===== config.mk =====
export PLATFORM = ihp-sg13g2
export DESIGN_NAME = lfsr_encrypt_engine_flat
export DESIGN_NICKNAME = d
export VERILOG_FILES = /design/src/rtl/lfsr_encrypt_engine_if.sv /design/src/rtl/lfsr_encrypt_engine.sv /design/src/flat_wrapper.sv
export SDC_FILE = /design/constraint.sdc
export NUM_CORES = 1
export LEC_CHECK = 0
export BUFFER_PORTS_ARGS = -buffer_cell sg13g2_buf_2
export CORE_MARGIN = 20
export CORE_UTILIZATION = 45
export CTS_CLUSTER_SIZE = 4
export DETAILED_ROUTE_END_ITERATION = 8
export MAX_ROUTING_LAYER = Metal4
export PLACE_DENSITY = 0.68
export SLEW_MARGIN = 10
export SYNTH_ARGS = -nofsm -noshare
export SYNTH_HDL_FRONTEND = slang
export SYNTH_SLANG_ARGS = --single-unit

===== constraint.sdc =====
create_clock -name clk -period 1.2 [get_ports clk]
set_input_delay 0.24 -clock clk [delete_from_list [all_inputs] [get_ports clk]]
set_output_delay 0.24 -clock clk [all_outputs]
set_load 0.01 [all_outputs]

===== src/rtl/lfsr_encrypt_engine_if.sv =====
// rtl/lfsr_encrypt_engine_if.sv - start handshake and data-memory port of the LFSR encrypt engine
//
// Purpose: bundles the req/ack launch handshake with the DM master port.
// Signals:
//   req          start request (level), from top level
//   ack          run complete, to top level
//   mem_addr     DM address (8 bits)
//   mem_rd_data  DM read data, valid one cycle after mem_addr
//   mem_wr_en    DM write strobe
//   mem_wr_data  DM write data
// Modports: master = the engine (drives DM), slave = top level / memory side.
interface lfsr_encrypt_engine_if;
  logic       req;
  logic       ack;
  logic [7:0] mem_addr;
  logic [7:0] mem_rd_data;
  logic       mem_wr_en;
  logic [7:0] mem_wr_data;

  modport master (
    input  req,
    input  mem_rd_data,
    output ack,
    output mem_addr,
    output mem_wr_en,
    output mem_wr_data
  );

  modport slave (
    output req,
    output mem_rd_data,
    input  ack,
    input  mem_addr,
    input  mem_wr_en,
    input  mem_wr_data
  );
endinterface


===== src/rtl/lfsr_encrypt_engine.sv =====
// rtl/lfsr_encrypt_engine.sv - builds a space-padded 64-byte frame and LFSR-encrypts it into DM[64..127]
//
// Purpose: reads preamble length, tap mask and LFSR seed from DM[61..63], then
// emits FRAME_LEN bytes: preamble of 0x20 pads followed by message bytes from
// DM[0..], each XORed with a 7-bit LFSR, written at CRYPT_BASE+i.
// Ports:
//   clk     system clock, rising edge
//   init_n  asynchronous active-low reset
//   bus     lfsr_encrypt_engine_if.master (req/ack handshake + DM port)
// Optional feature macro: LFSR_ENC_PARITY_EN
//   defined   -> bit 7 of each encrypted byte is the parity of bits 6:0
//   undefined -> bit 7 is 0
module lfsr_encrypt_engine #(
  parameter int FRAME_LEN  = 64,
  parameter int CRYPT_BASE = 64,
  parameter int PRE_MIN    = 10,
  parameter int PRE_MAX    = 26
) (
  input  logic                  clk,
  input  logic                  init_n,
  lfsr_encrypt_engine_if.master bus
);

  localparam logic [7:0] ADDR_PRE   = 8'd61;
  localparam logic [7:0] ADDR_TAPS  = 8'd62;
  localparam logic [7:0] ADDR_SEED  = 8'd63;
  localparam logic [7:0] PRE_MIN_B  = 8'(PRE_MIN);
  localparam logic [7:0] PRE_MAX_B  = 8'(PRE_MAX);
  localparam logic [7:0] LAST_IDX   = 8'(FRAME_LEN - 1);
  localparam logic [7:0] CRYPT_B    = 8'(CRYPT_BASE);

  typedef enum logic [2:0] {
    IDLE, CFG0, CFG1, CFG2, CFG3, RD, WR, DONE
  } state_t;

  state_t     state_q, state_d;
  logic [7:0] i_q, i_d;
  logic [7:0] pre_q, pre_d;
  logic [6:0] taps_q, taps_d;
  logic [6:0] lfsr_q, lfsr_d;

  logic [6:0] plain_lo;
  logic [6:0] cipher_lo;
  logic [7:0] cipher;

  // State and datapath registers.
  always_ff @(posedge clk or negedge init_n) begin
    if (!init_n) begin
      state_q <= IDLE;
      i_q     <= '0;
      pre_q   <= '0;
      taps_q  <= '0;
      lfsr_q  <= '0;
    end else begin
      state_q <= state_d;
      i_q     <= i_d;
      pre_q   <= pre_d;
      taps_q  <= taps_d;
      lfsr_q  <= lfsr_d;
    end
  end

  // Encryption of the current byte; pads are taken while i is inside the preamble.
  always_comb begin
    plain_lo  = (i_q < pre_q) ? 7'h20 : bus.mem_rd_data[6:0];
    cipher_lo = plain_lo ^ lfsr_q;
`ifdef LFSR_ENC_PARITY_EN
    cipher    = {^cipher_lo, cipher_lo};
`else
    cipher    = {1'b0, cipher_lo};
`endif
  end

  // Next-state and datapath update. Each config read lands one state after
  // its address is presented, so CFGn consumes the byte addressed in CFG(n-1).
  always_comb begin
    state_d = state_q;
    i_d     = i_q;
    pre_d   = pre_q;
    taps_d  = taps_q;
    lfsr_d  = lfsr_q;
    case (state_q)
      IDLE: if (bus.req) state_d = CFG0;
      CFG0: state_d = CFG1;
      CFG1: begin
        if (bus.mem_rd_data < PRE_MIN_B)      pre_d = PRE_MIN_B;
        else if (bus.mem_rd_data > PRE_MAX_B) pre_d = PRE_MAX_B;
        else                                  pre_d = bus.mem_rd_data;
        state_d = CFG2;
      end
      CFG2: begin
        taps_d  = bus.mem_rd_data[6:0];
        state_d = CFG3;
      end
      CFG3: begin
        // An all-zero LFSR would lock up, so a zero seed is forced to 1.
        lfsr_d  = (bus.mem_rd_data[6:0] == 7'd0) ? 7'h01 : bus.mem_rd_data[6:0];
        i_d     = '0;
        state_d = RD;
      end
      RD: state_d = WR;
      WR: begin
        lfsr_d  = {lfsr_q[5:0], ^(lfsr_q & taps_q)};
        i_d     = i_q + 8'd1;
        state_d = (i_q == LAST_IDX) ? DONE : RD;
      end
      DONE: if (!bus.req) state_d = IDLE;
      default: state_d = IDLE;
    endcase
  end

  // Outputs decoded from the registered state only.
  always_comb begin
    bus.ack         = 1'b0;
    bus.mem_addr    = 8'd0;
    bus.mem_wr_en   = 1'b0;
    bus.mem_wr_data = 8'd0;
    case (state_q)
      CFG0: bus.mem_addr = ADDR_PRE;
      CFG1: bus.mem_addr = ADDR_TAPS;
      CFG2: bus.mem_addr = ADDR_SEED;
      RD:   if (i_q >= pre_q) bus.mem_addr = i_q - pre_q;
      WR: begin
        bus.mem_wr_en   = 1'b1;
        bus.mem_addr    = CRYPT_B + i_q;
        bus.mem_wr_data = cipher;
      end
      DONE: bus.ack = 1'b1;
      default: ;
    endcase
  end

endmodule

===== src/flat_wrapper.sv =====
// flat-port wrapper written by rule: the top's interface ports become plain ports
module lfsr_encrypt_engine_flat 
#(
  parameter int FRAME_LEN  = 64,
  parameter int CRYPT_BASE = 64,
  parameter int PRE_MIN    = 10,
  parameter int PRE_MAX    = 26
)
  (clk, init_n, bus_req, bus_mem_rd_data, bus_ack, bus_mem_addr, bus_mem_wr_en, bus_mem_wr_data);
  lfsr_encrypt_engine_if bus_i ();
  input  logic clk;
  input  logic init_n;
  input wire logic [$bits(bus_i.req)-1:0] bus_req;
  input wire logic [$bits(bus_i.mem_rd_data)-1:0] bus_mem_rd_data;
  output wire logic [$bits(bus_i.ack)-1:0] bus_ack;
  output wire logic [$bits(bus_i.mem_addr)-1:0] bus_mem_addr;
  output wire logic [$bits(bus_i.mem_wr_en)-1:0] bus_mem_wr_en;
  output wire logic [$bits(bus_i.mem_wr_data)-1:0] bus_mem_wr_data;
  assign bus_i.req = bus_req;
  assign bus_i.mem_rd_data = bus_mem_rd_data;
  assign bus_ack = bus_i.ack;
  assign bus_mem_addr = bus_i.mem_addr;
  assign bus_mem_wr_en = bus_i.mem_wr_en;
  assign bus_mem_wr_data = bus_i.mem_wr_data;
  lfsr_encrypt_engine #(.FRAME_LEN(FRAME_LEN), .CRYPT_BASE(CRYPT_BASE), .PRE_MIN(PRE_MIN), .PRE_MAX(PRE_MAX)) u_core (.clk(clk), .init_n(init_n), .bus(bus_i));
endmodule

==> results of run 1 <==
metrics by stage:
stage / utilization (%) / hold WS, ns / power [mW] / cell area [µm²]
after global placement: 55.5 / 0.310 / 4.79 / 4430
final: 60.0 / 0.233 / 5.70 / 4780
after CTS: 58.5 / 0.223 / 5.58 / 4660
after floorplan: - / 0.290 / 3.89 / 3850
after global routing: 60.0 / 0.214 / 6.10 / 4780
after detailed placement: 55.5 / 0.310 / 4.83 / 4430
what timing repair did:
item	4_1_cts	5_1_grt
resized for setup	7	13
pin swaps	9	6
setup endpoints to repair	17	19
setup buffers	4	9
hold buffers	0	0
sequential cells by signal, summed over array words and instances (netlist names):
| signal | flops |
|---|---|
| u_core.lfsr_q | 7 |
| u_core.i_q | 8 |
| u_core.taps_q | 7 |
| u_core.pre_q | 5 |
| u_core.state_q | 3 |
layout by cell type, fill, tap and decap left out, drive strengths merged, types with 2 or more instances in the layout:
master / n
a21o: 7
a21oi: 20
a221oi: 4
a22oi: 9
and2: 3
and3: 2
buf: 113
dfrbpq: 30
inv: 31
mux2: 11
nand2: 36
nand2b: 4
nand3: 16
nand3b: 3
nand4: 4
nor2: 19
nor2b: 3
nor3: 5
nor4: 2
o21ai: 35
or2: 2
xnor2: 9
xor2: 4
cells by family after synthesis:
group / Yosys count / synth area share (%)
buffers and inverters: 41 / 7.66
muxes: 11 / 5.23
DFF: 30 / 38.5
xor gates and xnor gates: 13 / 4.95
AOI/OAI and AO/OA: 75 / 19.8
and+or+nand+nor: 101 / 23.6
other: 1 / 0.190
power by group through the flow:
stage                     Combinational (mW)  Sequential (mW)  Clock (mW)
after floorplan                         1.85             2.04           0
after global placement                  2.72             2.07           0
after detailed placement                2.75             2.08           0
after CTS                               2.90             2.07       0.619
after global routing                    3.33             2.11       0.661
final                                   3.03             2.08       0.601
Yosys cell counts, types with 2 or more instances:
| cell type | n |
|---|---|
| o21ai_1 | 35 |
| nand2_1 | 34 |
| dfrbpq_1 | 30 |
| inv_1 | 27 |
| a21oi_1 | 18 |
| nor2_1 | 17 |
| nand3_1 | 16 |
| mux2_1 | 11 |
| a22oi_1 | 9 |
| xnor2_1 | 9 |
| a21o_1 | 7 |
| buf_1 | 7 |
| a221oi_1 | 4 |
| nand4_1 | 4 |
| nor3_1 | 4 |
| xor2_1 | 4 |
| and2_1 | 3 |
| nand2b_1 | 3 |
| nand3b_1 | 3 |
| a21oi_2 | 2 |
| and3_1 | 2 |
| buf_2 | 2 |
| buf_8 | 2 |
| inv_2 | 2 |
| nand2_2 | 2 |
| nor2_2 | 2 |
| nor2b_2 | 2 |
| or2_1 | 2 |
layout make-up:
cell class / instances / area (µm²)
fillers: 471 / 3190
multi-input cells: 200 / 2100
flip-flops and latches: 30 / 1480
repair buffers: 99 / 855
clock buffers: 14 / 167
inverters: 29 / 167
clock inverters: 2 / 10.9
tie cells: 1 / 7.26
metal layers:
layer   GRT usage [%]  vias up  routed length [µm]
Metal5              -        -                   0
Metal3           10.8       57                3650
Metal4          0.324        0                 283
Metal1              -     1155                   -
Metal2           17.1      979                4590
final timing paths:
kind / slack, ns / to / startpoint
worst min-delay path: 0.23 / u_core.taps_q[1] / init_n
min in group clk: 0.23 / u_core.state_q[2] / bus_req
max in group asynchronous: 0.66 / u_core.pre_q[0] / init_n
worst max-delay path: -0.50 / bus_mem_wr_data[3] / u_core.i_q[0]
worst max register to register: 0.06 / u_core.i_q[7] / u_core.i_q[0]
worst min register to register: 0.32 / u_core.taps_q[1] / u_core.taps_q[1]
==> impl_metrics.json, run 1 <==
{
  "drv_cap": 0,
  "fin_crit_ns": 1.70,
  "end_kind": "output pin",
  "violations": "negative setup slack",
  "synthesis.area_mm2": 0.00381,
  "diodes": 0,
  "final_max_slew_viol_count": 0,
  "cp.buffers_inverters": 4,
  "yosys.area.top_type": "dfrbpq_1",
  "p_comb_share_pct": 53.0,
  "critPathMaxFanout": 8,
  "detail-route-antenna-nets": 0,
  "portBuffers": 27,
  "arrival_ns": 1.46,
  "area_growth_pct": 25.3,
  "core_area_mm2": 0.00797,
  "num_vias": 2191,
  "die_y_um": 132,
  "internal_power_mw": 3.61,
  "setup_violations": 15,
  "via_per_inst": 5.84,
  "place.gp.congestion": 0.598,
  "cts_buffers": 9,
  "hold_violations": 0,
  "switching_share_pct": 36.6,
  "status": "complete, but fails checks",
  "critPathMaxStageDelay_ns": 0.19,
  "synth_seq_cells": 30,
  "cp_top_family": "simple AND/OR/NAND/NOR gates",
  "fmax_mhz": 590,
  "p_seq_share_pct": 36.4,
  "start_util_pct": 47.8,
  "critical_path_required_ns": 0.96,
  "layoutNonFillerInstCount": 375,
  "hpwlAfterDp_um": 6540,
  "synth_cell_types": 37,
  "drt_wl_total_um": 8520,
  "drv_fanout": 0,
  "routedWlPerCell_um": 22.7,
  "synth_fp_nets": 283,
  "cts.sinks": 30,
  "overflow": 0,
  "synthCells": 272,
  "tritoncts": "done",
  "grt_pass1_wl_um": 13500,
  "dp_cells": 347,
  "drc": 0,
  "grtUsageTotal_pct": 9.57,
  "grt_max_degree": 9,
  "clk_path_buf_depth": 2,
  "cts-root-buf": "buf_4",
  "path_class": "register to output pin",
  "setup_tns_ns": -6.80,
  "hold_class": "primary input to asynchronous set/reset pin",
  "cp-start-kind": "register",
  "die-width_um": 132,
  "fin_skew_ns": 0.00772,
  "dr.pass1.iters": 4,
  "clk_pin_slew_worst_paths_ns": 0.04,
  "slowest_stage": "nand3_1",
  "dieArea_mm2": 0.0174,
  "net-switching-power_mw": 2.09,
  "grt_pass1_vias": 2234,
  "antenna_found_initial": 0,
  "drive_gt1_share_pct": 20.8,
  "drtIter0Drc": 89,
  "crit_chain": "buf_1, nand3b_1, nor2_2, or4_1, nand3_1, buf_8, buf_8, nand3_1, a21oi_2, buf_2",
  "path_depth": 10,
  "synth-main-ff-cell": "dfrbpq_1",
  "synth_top_area_share_pct": 38.5,
  "pin_count": 29,
  "pre_cts_ws_ns": -0.225,
  "p_leak_nw": 219,
  "clock_latency_ns": 0.22,
  "yosysWarnings": 1,
  "htreeDepth": 3,
  "fin_nets": 381,
  "slew_headroom_pct": 90.5,
  "ff2ff_path_depth": 8,
  "power_density_mw_per_mm2": 1190,
  "finalCritPeriodShare_pct": 141,
  "clkPwrFrac_pct": 10.5,
  "setup_ws_ns": -0.496,
  "tap_cells": 0,
  "synthTopCellsByArea": "dfrbpq_1 39%, o21ai_1 8.3%, nand2_1 6.5%, mux2_1 5.2%, a21oi_1 4.3%",
  "avgSynthCellArea_um2": 14.0,
  "rsz0062_at_grt": "yes",
  "row_count": 23,
  "tightest_slew_ns": 0.239,
  "vdd_drop_max_v": 0.0149,
  "ys_seq_area_share_pct": 38.5
}
Note: power is estimated with default switching activity, not from simulation.
==> run 2: changes to the inputs <==
CORE_MARGIN = 17   (was 20)
==> impl_metrics.json, run 2 (synthesis gave the netlist of run 1 again) <==
{
  "status": "complete, but fails checks",
  "violations": "negative setup slack",
  "tritoncts": "done",
  "tightest_slew_ns": 0.237,
  "dr.pass1.iters": 4,
  "power_density_mw_per_mm2": 1180,
  "setup_violations": 15,
  "dieArea_mm2": 0.0159,
  "top_register": "u_core.i_q",
  "die-width_um": 126,
  "grtUsageTotal_pct": 10.7,
  "hpwlAfterDp_um": 6460,
  "slew_headroom_pct": 90.5,
  "fin_crit_ns": 1.65,
  "cts-root-buf": "buf_4",
  "fin_skew_ns": 0.0109,
  "most-common-layout-cells": "65 x buf_1, 40 x buf_2, 35 x o21ai_1",
  "htreeDepth": 3,
  "grt_max_degree": 9,
  "worst_path_most_repeated_cell": "buf_2",
  "wl_metal3_um": 3580,
  "finalCritPeriodShare_pct": 138,
  "fmax_mhz": 605,
  "final_max_slew_viol_count": 0,
  "cp-start-kind": "register",
  "p_leak_nw": 216,
  "detail-route-antenna-nets": 0,
  "critPathMaxFanout": 4,
  "grt_pass1_vias": 2241,
  "overflow": 0,
  "num_vias": 2193,
  "cts_buffers": 9,
  "end_kind": "output pin",
  "slowest_stage": "or4_1",
  "finalPower_mw": 5.71,
  "crit_chain": "buf_2, nand3b_1, nor2_2, or4_1, nand3_1, buf_2, nand3_1, a221oi_1, buf_2",
  "hold_class": "primary input to register",
  "via_per_inst": 5.74,
  "place.gp.congestion": 0.597,
  "grt_pass1_wl_um": 13600,
  "path_class": "register to output pin",
  "largest_registers": "u_core.i_q: 8 flops, u_core.lfsr_q: 7 flops, u_core.taps_q: 7 flops",
  "tap_cells": 0,
  "largest_reg_flops": 8,
  "finish.instance_area_mm2": 0.00483,
  "drt_wl_total_um": 8330,
  "metal4WireLength_um": 350,
  "hold_violations": 0,
  "cp.buffers_inverters": 3,
  "final_common_cell": "buf_1",
  "cts.sinks": 30,
  "critPathMaxStageDelay_ns": 0.22,
  "portBuffers": 27,
  "die_y_um": 126,
  "start_util_pct": 47.8,
  "clock_latency_ns": 0.23,
  "core_area_mm2": 0.00797,
  "clk_pin_slew_worst_paths_ns": 0.04,
  "critical_path_required_ns": 0.96,
  "dpl-instance-area_mm2": 0.00447,
  "fill_cells": 476,
  "routedWlPerCell_um": 21.8,
  "pin_count": 29,
  "cp_top_family": "simple AND/OR/NAND/NOR gates",
  "arrival_ns": 1.41,
  "diodes": 0,
  "drive_gt1_share_pct": 22.5,
  "drv_fanout": 0,
  "dp_cells": 353,
  "layoutNonFillerInstCount": 382,
  "area_growth_pct": 26.5,
  "drc": 0,
  "fin_nets": 388,
  "clk_path_buf_depth": 2,
  "setup_ws_ns": -0.453,
  "row_count": 23,
  "drtIter0Drc": 149,
  "vdd_drop_max_v": 0.0108,
  "drv_cap": 0,
  "rsz0062_at_grt": "yes",
  "wl_metal2_um": 4400,
  "antenna_found_initial": 0
}
==> run 2: power by group <==
group          total [mW]  internal, mW  switching, mW
registers            2.08          1.91          0.174
clock network       0.598         0.326          0.272
logic                3.03          1.41           1.62
total                5.71          3.64           2.06
==> run 2: path summary, 6_finish.rpt <==
check	depth (start not counted)	to	slack (ns)	startpoint
max reg2reg	7	u_core.i_q[7]	0.07	u_core.i_q[0]
min reg2reg	1	u_core.taps_q[6]	0.32	u_core.taps_q[6]
min in group asynchronous	1	u_core.pre_q[4]	0.25	init_n
max	9	bus_mem_addr[2]	-0.45	u_core.i_q[0]
max in group asynchronous	2	u_core.lfsr_q[6]	0.64	init_n
min	3	u_core.state_q[2]	0.22	bus_req
==> run 2: timing repair <==
item | 4_1_cts | 5_1_grt
pin swaps | 8 | 12
endpoints found under the setup margin | 16 | 21
hold buffers | 0 | 0
gates resized for setup | 8 | 14
setup buffers | 8 | 5
==> run 2: area by class of cell <==
class                           instances  area, µm²  share of cell area (%)
Clock inverter                          2       10.9                   0.226
Inverter                               29        163                    3.38
Clock buffer                           14        167                    3.46
Multi-Input combinational cell        200       2090                    43.3
Tie cell                                1       7.26                   0.150
Sequential cell                        30       1480                    30.7
Timing Repair Buffer                  106        904                    18.7
==> run 2: tightest hold or removal path, stage by stage <==
cell and delay, ns:
buf_2 0.07, nor3_1 0.04, a21oi_1 0.04
==> run 2: metal layers <==
metal   GRT usage [%]  vias to the layer above  share of wire [%]
Metal4          0.477                        0                4.2
Metal2           19.3                      978                 53
Metal3           11.8                       46                 43
Metal5              -                        -                  0
Metal1              -                     1169                  -
==> run 2: metrics by stage <==
step	hold WS, ns	setup TNS, ns	utilization [%]	setup slack [ns]
after floorplan	0.290	-0.488	-	-0.0637
after global placement	0.308	-2.33	56.1	-0.233
after detailed placement	0.310	-2.75	56.1	-0.274
after CTS	0.214	-5.82	59.5	-0.422
after global routing	0.206	-7.74	60.6	-0.547
final	0.225	-5.87	60.6	-0.453
==> run 3: changes to the inputs <==
SETUP_SLACK_MARGIN = 0.15   (was not set)
==> impl_metrics.json, run 3 (synthesis gave the netlist of run 1 again) <==
{
  "cp.buffers_inverters": 3,
  "via_per_inst": 5.73,
  "pin_count": 29,
  "arrival_ns": 1.39,
  "drtIter0Drc": 156,
  "dpl-instance-area_mm2": 0.00445,
  "setup_violations": 17,
  "die-width_um": 126,
  "slowest_stage": "or4_1",
  "place.gp.congestion": 0.616,
  "fin_skew_ns": 0.00621,
  "drc": 0,
  "violations": "negative setup slack",
  "dr.pass1.iters": 4,
  "hpwlAfterDp_um": 6410,
  "htreeDepth": 3,
  "setup_tns_ns": -5.68,
  "tightest_slew_ns": 0.248,
  "cp-start-kind": "register",
  "tritoncts": "done",
  "finalCritPeriodShare_pct": 136,
  "hold_class": "primary input to register",
  "die_y_um": 126,
  "drt_wl_total_um": 8440,
  "ff2ff_path_depth": 10,
  "end_kind": "output pin",
  "row_count": 23,
  "hold_violations": 0,
  "diodes": 0,
  "status": "complete, but fails checks",
  "power_density_mw_per_mm2": 1190,
  "r2r-start": "u_core.i_q[0]",
  "drv_cap": 0,
  "area_growth_pct": 31.0,
  "crit_chain": "buf_2, nand3b_1, nor2_2, or4_1, nand3_1, buf_1, nand3_1, a221oi_1, buf_2",
  "vdd_drop_max_v": 0.0103,
  "final_common_cell": "buf_1",
  "drive_gt1_share_pct": 24.7,
  "start_util_pct": 47.8,
  "cp_top_family": "simple AND/OR/NAND/NOR gates",
  "routedWlPerCell_um": 21.7,
  "antenna_found_initial": 0,
  "dieArea_mm2": 0.0159,
  "critical_path_required_ns": 0.96,
  "tap_cells": 0,
  "cts-root-buf": "buf_4",
  "num_vias": 2228,
  "crit_end": "bus_mem_addr[2]",
  "most-common-layout-cells": "68 x buf_1, 40 x buf_2, 35 x o21ai_1",
  "rsz0062_at_grt": "yes",
  "cts.sinks": 30,
  "fin_crit_ns": 1.63,
  "whs_ns": 0.229,
  "p_leak_nw": 214,
  "cts_buffers": 9,
  "final_max_slew_viol_count": 0,
  "largest_registers": "u_core.i_q: 8 flops, u_core.lfsr_q: 7 flops, u_core.taps_q: 7 flops",
  "top_register": "u_core.i_q",
  "rrSetupSlack_ns": 0,
  "fin_nets": 395,
  "final_util_pct": 62.7,
  "clk_path_buf_depth": 2,
  "grtUsageTotal_pct": 10.7,
  "detail-route-antenna-nets": 0,
  "clk_pin_slew_worst_paths_ns": 0.04,
  "timing.rr.end": "u_core.i_q[7]",
  "finish.instance_area_mm2": 0.00500,
  "critPathMaxStageDelay_ns": 0.21,
  "clock_latency_ns": 0.22,
  "drv_fanout": 0,
  "portBuffers": 27,
  "path_class": "register to output pin",
  "grt_max_degree": 9,
  "grt_pass1_vias": 2298,
  "overflow": 0,
  "grt_pass1_wl_um": 13700,
  "core_area_mm2": 0.00797,
  "fmax_mhz": 613,
  "worstHoldStart": "bus_req",
  "largest_reg_flops": 8,
  "critPathMaxFanout": 3,
  "setup_ws_ns": -0.432,
  "critPathLaunch": "u_core.i_q[0]",
  "path_depth": 9,
  "slew_headroom_pct": 90.1
}
## run 3: cell types whose count changed in the layout (fill, tap and decap cells not counted), moves of 3 or more
cell	previous run	this run
buf_1	65	68
buf_8	2	7
nand2_1	32	29
nand2_2	4	7
## run 3: layout make-up
type / instances / area [µm²]
inverter: 29 / 178
clock inverter: 2 / 10.9
timing repair buffer: 113 / 1030
tie: 1 / 7.26
fill: 439 / 2980
sequential: 30 / 1480
clock buffer: 14 / 167
multi-input combinational: 200 / 2120
## run 3: per-stage QoR
step           power, mW  std cells  setup slack (ns)
2_1_floorplan       3.90        272           -0.0635
3_3_place_gp        4.77        351            -0.219
3_5_place_dp        4.81        351            -0.251
4_1_cts             5.71        382            -0.420
5_1_grt             6.36        389            -0.574
6_report            5.93        389            -0.432
## run 3: metal layers
metal / vias up / wire [µm] / GRT usage [%]
Metal4: 0 / 332 / 0.388
Metal1: 1189 / - / -
Metal3: 53 / 3600 / 12.0
Metal2: 986 / 4510 / 19.1
Metal5: - / 0 / -
## run 3: power breakdown
group          total (mW)  switching (mW)  internal, mW
Combinational        3.26            1.70          1.57
Clock               0.588           0.262         0.325
Sequential           2.08           0.177          1.90
## run 3: worst reg2reg max path: cells and delay by family (launching register included)
| family | cells | stage delay (ns) |
|---|---|---|
| and+or+nand+nor | 3 | 0.38 |
| DFF | 1 | 0.18 |
| AOI/OAI and AO/OA | 1 | 0.08 |
| buffers and inverters | 5 | 0.31 |
| muxes | 1 | 0.14 |
## run 3: timing repair
item | in CTS | in global routing
cloned | 0 | 0
gates resized for setup | 24 | 22
endpoints found under the setup margin | 30 | 43
pin swaps | 11 | 12
hold buffers | 0 | 0
setup buffers | 15 | 7
## run 3: how the worst min path moves through the flow
stage	to	cells after the start
after CTS	u_core.state_q[2]	3
after global routing	u_core.state_q[2]	3
after detailed placement	u_core.taps_q[5]	1
after floorplan	u_core.pre_q[2]	2
after global placement	u_core.taps_q[1]	1
final	u_core.state_q[2]	3
